===== config.mk =====
export PLATFORM = ihp-sg13g2
export DESIGN_NAME = fram_arbiter
export DESIGN_NICKNAME = d
export VERILOG_FILES = /design/src/rtl/fram_arb_pkg.sv /design/src/rtl/fram_rr_grant.sv /design/src/rtl/fram_arbiter.sv
export SDC_FILE = /design/constraint.sdc
export NUM_CORES = 1
export LEC_CHECK = 0
export ABC_AREA = 1
export BUFFER_PORTS_ARGS = -buffer_cell sg13g2_buf_4
export CAP_MARGIN = 5
export CORE_AREA = 18 18 259 202
export DETAILED_ROUTE_END_ITERATION = 8
export DIE_AREA = 0 0 277 220
export PLACE_DENSITY = 0.65
export SETUP_SLACK_MARGIN = 0.1
export SLEW_MARGIN = 20
export SYNTH_ARGS = -nofsm -noshare
export SYNTH_HDL_FRONTEND = slang
export SYNTH_SLANG_ARGS = --single-unit
export TNS_END_PERCENT = 10

===== constraint.sdc =====
create_clock -name clk -period 1.22 [get_ports clk]
set_input_delay 0.122 -clock clk [delete_from_list [all_inputs] [get_ports clk]]
set_output_delay 0.122 -clock clk [all_outputs]
set_load 0.005 [all_outputs]

===== src/rtl/fram_arb_pkg.sv =====
// Shared types and constants for the two-port FRAM arbiter.
// Holds the bus widths, port count, FSM encoding and pending-slot layout.
package fram_arb_pkg;

    localparam int NUM_PORTS = 2;
    localparam int ADDR_W    = 16;
    localparam int DATA_W    = 32;

    localparam logic [1:0] ST_IDLE  = 2'd0;
    localparam logic [1:0] ST_ISSUE = 2'd1;
    localparam logic [1:0] ST_WAIT  = 2'd2;

    typedef struct packed {
        logic              pend;
        logic              wr;
        logic [ADDR_W-1:0] addr;
        logic [DATA_W-1:0] wdata;
    } slot_t;

endpackage


===== src/rtl/fram_rr_grant.sv =====
// Two-way round-robin grant: a lone requester always wins,
// a tie goes to the port that was not granted last.
module fram_rr_grant
    import fram_arb_pkg::*;
(
    input  logic [NUM_PORTS-1:0] pending,
    input  logic                 last,
    output logic [NUM_PORTS-1:0] grant
);

    always_comb begin
        grant = '0;
        case (pending)
            2'b01:   grant = 2'b01;
            2'b10:   grant = 2'b10;
            2'b11:   grant = last ? 2'b01 : 2'b10;
            default: grant = '0;
        endcase
    end

endmodule


===== src/rtl/fram_arbiter.sv =====
// Two-port arbiter in front of a single FRAM controller.
// Each port owns one pending slot; a registered FSM issues one command at a time.
module fram_arbiter
    import fram_arb_pkg::*;
(
    input  logic              clk,
    input  logic              rst_n,
    input  logic              p0_read_en,
    input  logic              p0_write_en,
    input  logic [ADDR_W-1:0] p0_addr,
    input  logic [DATA_W-1:0] p0_wdata,
    output logic              p0_ready,
    output logic [DATA_W-1:0] p0_rdata,
    input  logic              p1_read_en,
    input  logic              p1_write_en,
    input  logic [ADDR_W-1:0] p1_addr,
    input  logic [DATA_W-1:0] p1_wdata,
    output logic              p1_ready,
    output logic [DATA_W-1:0] p1_rdata,
    output logic              mem_read_en,
    output logic              mem_write_en,
    output logic [ADDR_W-1:0] mem_addr,
    output logic [DATA_W-1:0] mem_wdata,
    input  logic              mem_req_ready,
    input  logic [DATA_W-1:0] mem_rdata
);

    slot_t                slot    [NUM_PORTS];
    logic [DATA_W-1:0]    rdata_q [NUM_PORTS];
    logic [ADDR_W-1:0]    addr_in [NUM_PORTS];
    logic [DATA_W-1:0]    wdat_in [NUM_PORTS];
    logic [NUM_PORTS-1:0] rd_en;
    logic [NUM_PORTS-1:0] wr_en;
    logic [NUM_PORTS-1:0] pending;
    logic [NUM_PORTS-1:0] grant;
    logic [1:0]           state;
    logic                 last;
    logic                 gidx;
    logic                 gsel;
    logic                 issue;
    logic                 done;

    assign rd_en      = {p1_read_en, p0_read_en};
    assign wr_en      = {p1_write_en, p0_write_en};
    assign addr_in[0] = p0_addr;
    assign addr_in[1] = p1_addr;
    assign wdat_in[0] = p0_wdata;
    assign wdat_in[1] = p1_wdata;

    always_comb begin
        pending = '0;
        for (int i = 0; i < NUM_PORTS; i++) begin
            pending[i] = slot[i].pend;
        end
    end

    fram_rr_grant u_grant (
        .pending (pending),
        .last    (last),
        .grant   (grant)
    );

    assign gsel  = grant[1];
    assign issue = (state == ST_IDLE) && (|grant) && mem_req_ready;
    assign done  = (state == ST_WAIT) && mem_req_ready;

    // ready is simply "slot empty", so it is registered by construction
    assign p0_ready = ~slot[0].pend;
    assign p1_ready = ~slot[1].pend;
    assign p0_rdata = rdata_q[0];
    assign p1_rdata = rdata_q[1];

    always_ff @(posedge clk or negedge rst_n) begin
        if (!rst_n) begin
            for (int i = 0; i < NUM_PORTS; i++) begin
                slot[i]    <= '0;
                rdata_q[i] <= '0;
            end
        end else begin
            for (int i = 0; i < NUM_PORTS; i++) begin
                if (!slot[i].pend && (rd_en[i] || wr_en[i])) begin
                    slot[i].pend  <= 1'b1;
                    slot[i].wr    <= wr_en[i];
                    slot[i].addr  <= addr_in[i];
                    slot[i].wdata <= wdat_in[i];
                end else if (done && (gidx == 1'(i))) begin
                    slot[i].pend <= 1'b0;
                    if (!slot[i].wr) begin
                        rdata_q[i] <= mem_rdata;
                    end
                end
            end
        end
    end

    always_ff @(posedge clk or negedge rst_n) begin
        if (!rst_n) begin
            state        <= ST_IDLE;
            last         <= 1'b1;
            gidx         <= 1'b0;
            mem_read_en  <= 1'b0;
            mem_write_en <= 1'b0;
            mem_addr     <= '0;
            mem_wdata    <= '0;
        end else begin
            mem_read_en  <= 1'b0;
            mem_write_en <= 1'b0;
            case (state)
                ST_IDLE: begin
                    if (issue) begin
                        gidx         <= gsel;
                        last         <= gsel;
                        mem_write_en <= slot[gsel].wr;
                        mem_read_en  <= ~slot[gsel].wr;
                        mem_addr     <= slot[gsel].addr;
                        mem_wdata    <= slot[gsel].wdata;
                        state        <= ST_ISSUE;
                    end
                end
                // controller has not yet dropped req_ready here
                ST_ISSUE: state <= ST_WAIT;
                ST_WAIT: begin
                    if (mem_req_ready) begin
                        state <= ST_IDLE;
                    end
                end
                default: state <= ST_IDLE;
            endcase
        end
    end

endmodule


After elaboration in Yosys (flattened, before gate mapping)
Cells that the tools add are included.

word-level totals
  flip-flop bits (word level) = 218
  bits of input ports = 135
  output and inout port bits = 116
  word-level logic and storage cells = 69

operators by class
  order comparisons = 1
  equal/unequal tests = 7
  muxes and demuxes = 16
  bitwise operators = 9
  reductions and logical operators = 19

operators with widths
  kind                  number
  $mux W49              3
  $pmux W2 S3           2
  $mux W1               8
  $not A1 Y1            8
  $logic_and A1 B1 Y1   7
  $eq A2 B2 Y1 const B  3
  $mux W2               3
  $reduce_and A3 Y1     2
  $eq A2 B1 Y1 const B  2
  $ne A2 B2 Y1 const B  2
  $reduce_and A2 Y1     2
  $reduce_bool A2 Y1    2
  $ge A2 B2 Y1 const B  1
  $logic_not A1 Y1      2
  $logic_not A2 Y1      1
  $logic_or A1 B1 Y1    2
  $not A1 Y2            1
  $reduce_or A2 Y1      1

Longest topological paths before layout
Gate-level depths: netlist (run 1).

  word-level depth = 9
  depth in mapped cells = 10
  gate-level depth less buffers = 6

Hierarchy
Synthesis (run 1) repeated with hierarchy kept, for this count alone.

unflattened totals
  cell total of the unflattened synthesis = 948
  area total of the unflattened synthesis = 17198.7 sq um

by module, submodules not included
  module         instances  cells an instance  area each (sq um)  sequential area each (sq um)
  fram_arbiter   1          943                17153.3            10679.6
  fram_rr_grant  1          5                  45.4               0.0

Worst setup path before layout (run 1)
Ideal clock, no wire load.

  kind = flip-flop to flip-flop
  start = reg slot (netlist bit pending[1])
  end = reg rdata_q (netlist bit p1_rdata[22])
  data arrival time = 842 ps
  data required time = 1101 ps
  slack = 259 ps
  stages on the path, launching flop included = 11
  buffers on the path = 4
  cell sequence = dfrbpq_1 > buf_8 > inv_4 > nor2b_1 > buf_4 > nor2b_2 > buf_8 > nand2_2 > buf_8 > nand2_2 > nand2_1

between the ends
  cells in the longest elaborated chain, start to end = 4

ends and longest elaborated chain
  item                                line                RTL
  from (decl)                         fram_arbiter.sv:28  slot_t slot [NUM_PORTS];
  $logic_not A1 Y1                    fram_arbiter.sv:81  if (!slot[i].pend && (rd_en[i] || wr_en[i])) begin
  $logic_and A1 B1 Y1                 fram_arbiter.sv:81
  $not A1 Y1 (no source line)         -
  $reduce_and A3 Y1 (no source line)  -
  to (signal, indexed assignment)     fram_arbiter.sv:89  rdata_q[i] <= mem_rdata;
  to (decl)                           fram_arbiter.sv:29  logic [DATA_W-1:0] rdata_q [NUM_PORTS];

No other way between the ends.
A chain may end at the register's enable or synchronous reset.

Worst setup path after layout (run 1)
  start = reg slot (netlist bit pending[0])
  end = reg rdata_q (netlist bit p0_rdata[3])

The elaborated chain is that of the path after synthesis.

==> results of run 1 <==
-- flip-flops by register name, summed over array words and instances (netlist names), 2 cells and up --
signal,count
slot,98
mem_wdata,32
p0_rdata,32
p1_rdata,32
mem_addr,16
pending,2
state,2
-- final timing paths --
check                                        start                       end  cells after the start  slack, ns
min                                    p0_wdata[7]      slot[57]$_DFFE_PN0P_                      3       0.02
max reg2reg                 pending[0]$_DFFE_PN0P_   p0_rdata[3]$_DFFE_PN0P_                      9       0.14
min in group asynchronous                    rst_n      slot[82]$_DFFE_PN0P_                      2       0.12
min reg2reg                p1_rdata[5]$_DFFE_PN0P_   p1_rdata[5]$_DFFE_PN0P_                      2       0.29
max in group asynchronous                    rst_n  p0_rdata[30]$_DFFE_PN0P_                      4       0.69
max                         pending[0]$_DFFE_PN0P_   p0_rdata[3]$_DFFE_PN0P_                      9       0.14
-- metrics by stage --
stage | power, mW | std cells | utilization [%]
floorplan | 19.0 | 981 | -
CTS | 29.2 | 1469 | 57.5
global placement | 22.9 | 1322 | 50.0
detailed placement | 23.1 | 1322 | 50.0
global route | 30.7 | 1484 | 58.3
finish | 29.2 | 1484 | 58.3
-- critical path, cell delays in order (launching register included) --
cell	delay, ns
dfrbpq_1	0.20
inv_2	0.05
nor2b_1	0.12
nor2b_1	0.05
buf_2	0.13
nand2_2	0.06
buf_4	0.12
buf_2	0.13
nand2_1	0.07
nand2_1	0.04
-- power groups by stage --
stage               Sequential (mW)  Clock (mW)  Combinational [mW]
finish                         15.2        5.78                8.27
global route                   15.4        6.10                9.21
CTS                            15.2        5.85                8.16
detailed placement             15.2           0                7.86
global placement               15.2           0                7.74
floorplan                      14.9           0                4.04
-- kinds of logic after synthesis --
kind of cell / share of synthesized area (%)
and+or+nand+nor: 24.6
DFF: 61.9
buffers and inverters: 6.20
AOI/OAI and AO/OA: 3.79
muxes: 3.57
-- per-layer routing --
layer	global-route usage (%)	vias to the layer above	share of wire, %
Metal5	0	-	0.033
Metal4	0	2	1.3
Metal3	15.0	88	46
Metal2	21.4	3647	53
Metal1	-	4330	-
-- cell usage in the layout (no fill, tap or decap), drive strengths merged --
| master | n |
|---|---|
| nor2 | 5 |
| nand3 | 160 |
| nor3 | 2 |
| dfrbpq | 218 |
| nor2b | 4 |
| o21ai | 67 |
| dlygate4sd3 | 122 |
| mux2 | 34 |
| nand2b | 34 |
| buf | 449 |
| and3 | 1 |
| a21oi | 5 |
| nand2 | 310 |
| inv | 73 |
-- repair_timing --
item                                    CTS  global route
gates resized for setup                   4            36
endpoints found under the setup margin   57           163
pin swaps                                 0             1
hold buffers                            113             9
setup buffers                             0             6
hold endpoints to repair                143             9
-- cell type report --
type                    instances  area share [%]
flip-flops and latches        218            42.0
clock buffers                  34            5.64
repair buffers                537            29.0
multi-input cells             622            21.7
inverters                      73            1.61
==> impl_metrics.env, run 1 <==
export IMPL_first_pass_iters=4
export IMPL_power_leakage_nw=1390
export IMPL_fin_hold_ws_ns=0.0188
export IMPL_n_fill_cell=2187
export IMPL_endpoint_kind="flop"
export IMPL_period_minus_slack_ns=1.08
export IMPL_swShare_pct=23.6
export IMPL_vias_per_cell=5.44
export IMPL_die_area_mm2=0.0609
export IMPL_power_internal_mw=22.3
export IMPL_core_area_mm2=0.0436
export IMPL_ys_ff_latch=218
export IMPL_yosys_top_cells_area="dfrbpq_1, nand2_1, nand3_1"
export IMPL_wirelength_metal2_mm=22.2
export IMPL_seq_area_frac_synth_pct=61.9
export IMPL_syn_to_final_growth_pct=47.3
export IMPL_initial_utilization_pct=39.6
export IMPL_setup_ws_ns=0.142
export IMPL_clk_latency_ns=0.30
export IMPL_seqPwrFrac_pct=51.9
export IMPL_drc=0
export IMPL_max_slew_margin_pct=90.5
export IMPL_die_x_um=277
export IMPL_cts_tree="built"
export IMPL_synth_cell_types=20
export IMPL_core_rowCount=48
export IMPL_num_vias=8067
export IMPL_grt_antenna_before_repair=0
export IMPL_netlist_area_mm2=0.0173
export IMPL_place_area_mm2=0.0218
export IMPL_fmax_mhz=928
export IMPL_tap_cells=0
export IMPL_metal4_wirelength_um=534
export IMPL_startpoint_type="flop"
export IMPL_io_buffers=250
export IMPL_p_sw_mw=6.89
export IMPL_grt_pass1_wl_mm=63.5
export IMPL_critical_path_required_ns=1.40
export IMPL_grt_max_degree=9
export IMPL_max_slew_worst_pin_slew_ns=0.238
export IMPL_design_area_mm2=0.0254
export IMPL_routed_wl_mm=42.0
export IMPL_num_antenna_cells=0
export IMPL_drt_iter0_markers=356
export IMPL_pre_cts_ws_ns=0.0449
export IMPL_wl_per_cell_um=28.3
export IMPL_synth_nets=1116
export IMPL_grt_total_usage_pct=8.94
export IMPL_finalCritPeriodShare_pct=88.4
export IMPL_skew_ns=0.00878
export IMPL_drv_fanout=0
export IMPL_io_pins=251
export IMPL_power_frac_comb_pct=28.3
export IMPL_synth_warnings=1
export IMPL_ctsRootBufferMaster="buf_8"
export IMPL_cts_sinks=218
export IMPL_numCtsBuffers=33
export IMPL_synth_most_common_cell="nand2_1"
export IMPL_min_path_type="in -> reg"
export IMPL_synth_top_area_cell="dfrbpq_1"
export IMPL_setup_viol=0
export IMPL_layout_drive_gt1_share_pct=27.6
export IMPL_detail_route_antenna_nets=0
export IMPL_grt_overflow=0
export IMPL_cp_max_fo=8
export IMPL_place_hpwl_mm=32.0
export IMPL_nNetsFinal=1620
export IMPL_netlist_area_leader_share_pct=61.9
export IMPL_synth_flop_cell="dfrbpq_1"
export IMPL_cts_htree_levels=2
export IMPL_ys_top_cells_by_count="nand2_1, dfrbpq_1, nand3_1, inv_1, o21ai_1"
export IMPL_synth_cells=981
export IMPL_regArea_mm2=0.0107
export IMPL_p_clk_share_pct=19.8
export IMPL_max_vdd_ir_drop_v=0.0361
export IMPL_multi_input_area_mm2=0.00553
export IMPL_fp_dieH_um=220
export IMPL_final_setup_tns_ns=0
export IMPL_clockBufferDepth=3
export IMPL_cap_violations=0
export IMPL_critical_path_class="reg -> reg"
export IMPL_hold_violations=0
export IMPL_grt_pass1_vias=8905
export IMPL_power_density_mw_per_mm2=1150
export IMPL_wl_metal3_mm=19.2
export IMPL_report_final_slew_viol_count=0
export IMPL_worstPathArrival_ns=1.26
export IMPL_status="finished clean"
export IMPL_syn_area_per_cell_um2=17.6
export IMPL_clk_pin_slew_worst_paths_ns=0.03
export IMPL_rsz0062_at_grt="yes"
export IMPL_gp_congestion=0.554
Power figures use the tool's default switching activity.
==> inputs of run 2 (changes only) <==
- CORE_AREA: 18 18 259 202 -> 18 18 227 230
- DIE_AREA: 0 0 277 220 -> 0 0 245 248
==> run 2 against run 1 <==
Compared with the run above: sequential power about the same; via count down 0.74%; clock-buffer cell count unchanged; critical path type unchanged; register-to-register slack worse by 0.03 ns; combinational power fell by 2%; largest power group unchanged; largest cell class unchanged; first-iteration DRC count up 7.9%; setup slack got worse by 0.029 ns; highest routed layer is now Metal4; critical endpoint is now slot[86]$_DFFE_PN0P_; die area shrank 0.30%; critical path depth fell by 4.
==> impl_metrics.env, run 2 (synthesis results as in run 1) <==
export IMPL_nNetsFinal=1606
export IMPL_fin_util_pct=57.9
export IMPL_worstPathArrival_ns=1.29
export IMPL_wirelength_metal2_mm=20.9
export IMPL_io_pins=251
export IMPL_wl_per_cell_um=27.9
export IMPL_status="finished clean"
export IMPL_fmax_mhz=903
export IMPL_critical_path_required_ns=1.40
export IMPL_grt_pass1_wl_mm=62.1
export IMPL_ctsRootBufferMaster="buf_8"
export IMPL_final_cell_mix="nand2_1, buf_4, dfrbpq_1"
export IMPL_routed_wl_mm=41.1
export IMPL_skew_ns=0.00462
export IMPL_rsz0062_at_grt="yes"
export IMPL_vias_per_cell=5.45
export IMPL_cts_htree_levels=2
export IMPL_p_sw_mw=6.83
export IMPL_clockBufferDepth=3
export IMPL_largest_reg_flops=98
export IMPL_drc=0
export IMPL_syn_to_final_growth_pct=45.4
export IMPL_first_pass_iters=4
export IMPL_seqPwrFrac_pct=52.3
export IMPL_power_leakage_nw=1380
export IMPL_numCtsBuffers=33
export IMPL_hold_violations=0
export IMPL_layout_drive_gt1_share_pct=26.7
export IMPL_r2r_slack_ns=0.11
export IMPL_finalCritPeriodShare_pct=90.7
export IMPL_die_area_mm2=0.0608
export IMPL_detail_route_antenna_nets=0
export IMPL_grt_total_usage_pct=8.78
export IMPL_startpoint_type="flop"
export IMPL_drt_iter0_markers=384
export IMPL_fp_dieH_um=248
export IMPL_core_area_mm2=0.0433
export IMPL_setup_viol=0
export IMPL_post_cts_setup_buffers=0
export IMPL_power_internal_mw=22.2
export IMPL_min_path_type="in -> reg"
export IMPL_max_slew_worst_pin_slew_ns=0.260
export IMPL_cap_violations=0
export IMPL_max_slew_margin_pct=89.6
export IMPL_p_clk_share_pct=19.8
export IMPL_endpoint_kind="flop"
export IMPL_n_fill_cell=2181
export IMPL_clk_latency_ns=0.30
export IMPL_power_mw=29.0
export IMPL_report_final_slew_viol_count=0
export IMPL_io_buffers=250
export IMPL_cts_tree="built"
export IMPL_power_density_mw_per_mm2=1160
export IMPL_wl_metal3_mm=19.3
export IMPL_top_register="slot"
export IMPL_power_frac_comb_pct=27.9
export IMPL_initial_utilization_pct=39.8
export IMPL_grt_overflow=0
export IMPL_period_minus_slack_ns=1.11
export IMPL_clk_pin_slew_worst_paths_ns=0.03
export IMPL_num_vias=8007
export IMPL_num_antenna_cells=0
export IMPL_max_vdd_ir_drop_v=0.0112
export IMPL_die_x_um=245
export IMPL_place_hpwl_mm=31.7
export IMPL_critical_path_class="reg -> reg"
export IMPL_fin_hold_ws_ns=0.0123
export IMPL_swShare_pct=23.6
export IMPL_drv_fanout=0
export IMPL_final_setup_tns_ns=0
export IMPL_tap_cells=0
export IMPL_grt_pass1_vias=8779
export IMPL_cts_sinks=218
export IMPL_core_rowCount=55
export IMPL_final_common_cell="nand2_1"
export IMPL_grt_antenna_before_repair=0
export IMPL_cp_max_fo=8
export IMPL_grt_max_degree=9
export IMPL_metal4_wirelength_um=878
export IMPL_gp_congestion=0.570
[run 2: changes by cell type in the layout (fill, tap and decap cells not counted), sizes merged]
cell	before	now
buf	449	441
dlygate4sd3	122	116
[run 2: final timing paths]
path,from,end,cells after the start
min in group asynchronous,rst_n,p0_rdata[22]$_DFFE_PN0P_,2
max in group asynchronous,rst_n,slot[52]$_DFFE_PN0P_,3
setup reg to reg,pending[0]$_DFFE_PN0P_,slot[86]$_DFFE_PN0P_,5
setup / recovery,pending[0]$_DFFE_PN0P_,slot[86]$_DFFE_PN0P_,5
hold / removal,p1_addr[15],slot[47]$_DFFE_PN0P_,3
hold reg to reg,p0_rdata[15]$_DFFE_PN0P_,p0_rdata[15]$_DFFE_PN0P_,2
[run 2: worst max-delay path, stage by stage, from the launching register on]
cell and delay, ns:
dfrbpq_1 0.20, inv_2 0.05, nor2b_1 0.16, buf_8 0.13, buf_1 0.23, mux2_1 0.22
[run 2: timing repair]
item / 4_1_cts / 5_1_grt
gates resized for setup: 4 / 26
endpoints found under the hold margin: 140 / 6
hold buffers: 110 / 6
pin swaps: 0 / 1
setup endpoints to repair: 20 / 167
[run 2: power by group through the flow]
| stage | Clock [mW] | Combinational, mW | Sequential (mW) |
|---|---|---|---|
| global route | 6.07 | 8.97 | 15.4 |
| CTS | 5.81 | 8.03 | 15.2 |
| detailed placement | 0 | 7.75 | 15.3 |
| finish | 5.75 | 8.08 | 15.2 |
| global placement | 0 | 7.63 | 15.2 |
| floorplan | 0 | 4.04 | 14.9 |
[run 2: area by class of cell]
| type | count | area (um^2) | share of cell area (%) |
|---|---|---|---|
| sequential | 218 | 10700 | 42.6 |
| inverter | 73 | 410 | 1.63 |
| timing repair buffer | 523 | 7030 | 28.0 |
| clock buffer | 34 | 1430 | 5.71 |
| multi-input combinational | 622 | 5530 | 22.1 |
[run 2: metrics by stage]
stage / cell area [um^2] / setup slack, ns / std cells
floorplan: 17300 / 0.259 / 981
global placement: 21600 / 0.0481 / 1320
detailed placement: 21600 / 0.0305 / 1320
CTS: 24900 / 0.0760 / 1464
global route: 25100 / 0.0433 / 1470
finish: 25100 / 0.113 / 1470
[run 2: metal layers]
metal   part of all wire [%]  track usage, %  vias up
Metal5                     0               0        -
Metal2                    51            20.5     3588
Metal1                     -               -     4308
Metal4                   2.1           0.173        0
Metal3                    47            15.1      111
==> inputs of run 3 (changes only) <==
- ABC_AREA: 1 -> 0
- CORE_AREA: 18 18 227 230 -> 18 18 219 222
- DIE_AREA: 0 0 245 248 -> 0 0 237 240
- PLACE_DENSITY: 0.65 -> 0.66
==> run 3 against run 2 <==
Compared with the run above: sequential cell count unchanged; cell count down 34%; utilization down 0.42 points; sequential share of layout area up 3.6 points; clock power down 0.9%.
==> impl_metrics.env, run 3 <==
export IMPL_cp_max_fo=8
export IMPL_drc=0
export IMPL_synth_warnings=1
export IMPL_swShare_pct=19.8
export IMPL_clk_latency_ns=0.30
export IMPL_cp_slowest_cell="mux2_1"
export IMPL_cp_top_family="simple AND/OR/NAND/NOR gates"
export IMPL_core_rowCount=53
export IMPL_final_common_cell="buf_4"
export IMPL_clk_pin_slew_worst_paths_ns=0.03
export IMPL_period_minus_slack_ns=1.15
export IMPL_initial_utilization_pct=39.8
export IMPL_hold_violations=0
export IMPL_top_register="slot"
export IMPL_power_mw=30.4
export IMPL_metal4_wirelength_um=75
export IMPL_largest_reg_flops=98
export IMPL_ys_top_cells_by_count="mux2_1, dfrbpq_1, buf_2, buf_4, buf_1"
export IMPL_routed_wl_mm=34.6
export IMPL_synth_flop_cell="dfrbpq_1"
export IMPL_power_density_mw_per_mm2=1320
export IMPL_numCtsBuffers=33
export IMPL_cp_cell_sequence="nand2b_2 -> or2_1 -> nor3_2 -> buf_8 -> buf_2 -> mux2_1"
export IMPL_yosys_top_cells_area="dfrbpq_1, mux2_1, buf_2"
export IMPL_core_area_mm2=0.0402
export IMPL_pre_cts_ws_ns=-0.00298
export IMPL_setup_viol=0
export IMPL_synth_cell_types=20
export IMPL_ys_ff_latch=218
export IMPL_max_vdd_ir_drop_v=0.0135
export IMPL_syn_area_per_cell_um2=30.0
export IMPL_nNetsFinal=1099
export IMPL_fin_hold_ws_ns=0.0215
export IMPL_cts_sinks=218
export IMPL_n_fill_cell=1883
export IMPL_vias_per_cell=5.77
export IMPL_num_antenna_cells=0
export IMPL_fp_dieH_um=240
export IMPL_synth_nets=668
export IMPL_seqPwrFrac_pct=52.5
export IMPL_seq_area_frac_synth_pct=66.8
export IMPL_synth_top_area_cell="dfrbpq_1"
export IMPL_grt_pass1_vias=6494
export IMPL_rsz0062_at_grt="yes"
export IMPL_endpoint_kind="flop"
export IMPL_final_cell_mix="buf_4, mux2_1, dfrbpq_1"
export IMPL_design_area_mm2=0.0231
export IMPL_max_slew_margin_pct=88.5
export IMPL_startpoint_type="flop"
export IMPL_max_slew_worst_pin_slew_ns=0.289
export IMPL_min_path_type="in -> reg"
export IMPL_netlist_area_mm2=0.0160
export IMPL_critical_path_class="reg -> reg"
export IMPL_synth_most_common_cell="mux2_1"
export IMPL_place_hpwl_mm=27.3
export IMPL_critPathMaxStageDelay_ns=0.20
export IMPL_io_pins=251
export IMPL_layout_drive_gt1_share_pct=35.5
export IMPL_num_vias=5554
export IMPL_fmax_mhz=871
export IMPL_grt_total_usage_pct=7.68
export IMPL_grt_antenna_before_repair=0
export IMPL_grt_pass1_wl_mm=50.4
export IMPL_p_clk_share_pct=18.7
export IMPL_power_frac_comb_pct=28.8
export IMPL_detail_route_antenna_nets=0
export IMPL_tap_cells=0
export IMPL_worstPathArrival_ns=1.32
export IMPL_multi_input_area_mm2=0.00493
export IMPL_cts_htree_levels=2
export IMPL_cap_violations=0
export IMPL_cts_tree="built"
export IMPL_drv_fanout=0
export IMPL_ctsRootBufferMaster="buf_8"
export IMPL_syn_to_final_growth_pct=44.6
export IMPL_critical_path_required_ns=1.40
export IMPL_setup_ws_ns=0.0716
export IMPL_io_buffers=250
export IMPL_drt_iter0_markers=194
export IMPL_report_final_slew_viol_count=0
export IMPL_skew_ns=0.00530
export IMPL_place_area_mm2=0.0203
export IMPL_wl_per_cell_um=35.9
export IMPL_p_sw_mw=6.04
export IMPL_first_pass_iters=4
export IMPL_grt_max_degree=9
export IMPL_netlist_area_leader_share_pct=66.8
export IMPL_power_internal_mw=24.4
export IMPL_die_x_um=237
export IMPL_grt_overflow=0
export IMPL_power_leakage_nw=1320
export IMPL_gp_congestion=0.558
export IMPL_wl_metal3_mm=17.4
export IMPL_cp_buffers_inverters=2
export IMPL_regArea_mm2=0.0107
export IMPL_synth_cells=533
export IMPL_status="finished clean"
export IMPL_wirelength_metal2_mm=17.1
export IMPL_clockBufferDepth=3
export IMPL_die_area_mm2=0.0569
export IMPL_finalCritPeriodShare_pct=94.1
## run 3: cell type report
class / instances / share of cell area, %
clock buffers: 34 / 6.20
repair buffers: 427 / 26.1
flip-flops and latches: 218 / 46.2
inverters: 4 / 0.118
multi-input cells: 280 / 21.3
## run 3: worst paths after layout
check / start / end / slack [ns] / cells after the start
worst max-delay path: state[0]$_DFFE_PN0P_ / p1_rdata[3]$_DFFE_PN0P_ / 0.07 / 6
worst min-delay path: p0_addr[1] / slot[83]$_DFFE_PN0P_ / 0.02 / 2
worst max register to register: state[0]$_DFFE_PN0P_ / p1_rdata[3]$_DFFE_PN0P_ / 0.07 / 6
worst min register to register: slot[68]$_DFFE_PN0P_ / slot[68]$_DFFE_PN0P_ / 0.31 / 1
max in group asynchronous: rst_n / p0_rdata[0]$_DFFE_PN0P_ / 0.51 / 5
min in group asynchronous: rst_n / slot[41]$_DFFE_PN0P_ / 0.07 / 1
## run 3: worst reg2reg max path, stage by stage, from the launching register on
cell and delay, ns:
dfrbpq_2 0.18, nand2b_2 0.13, or2_1 0.13, nor3_2 0.13, buf_8 0.11, buf_2 0.16, mux2_1 0.20
## run 3: repair_timing
item / 4_1_cts / 5_1_grt
gates resized for setup: 10 / 9
setup buffers: 6 / 0
endpoints found under the hold margin: 50 / 34
gates cloned: 0 / 0
hold buffers: 44 / 33
pin swaps: 3 / 0
endpoints found under the setup margin: 88 / 152
## run 3: power by group through the flow
stage	clock, mW	combinational, mW	sequential (mW)
finish	5.70	8.76	16.0
global route	6.02	9.38	16.3
CTS	5.78	8.74	16.0
detailed placement	0	8.58	16.0
global placement	0	8.40	15.9
floorplan	0	4.80	15.5
## run 3: logic make-up after synthesis
kind of cell	Yosys count	synth area share [%]
AOI/OAI and AO/OA	6	0.386
buffers and inverters	35	2.38
DFF	218	66.8
muxes	260	29.5
and+or+nand+nor	14	0.863
## run 3: through the flow
step                std cells  util (%)  TNS (ns)
finish                    963      57.5         0
floorplan                 533         -         0
global route              963      57.5         0
CTS                       930      56.1         0
detailed placement        846      50.5  -0.00298
global placement          845      50.5   -0.0527
## run 3: routing by layer
metal	up-vias	global-route usage, %	share of wire [%]
Metal4	0	0.0150	0.22
Metal3	12	14.2	50
Metal5	-	0	0
Metal2	2587	16.7	50
Metal1	2955	-	-
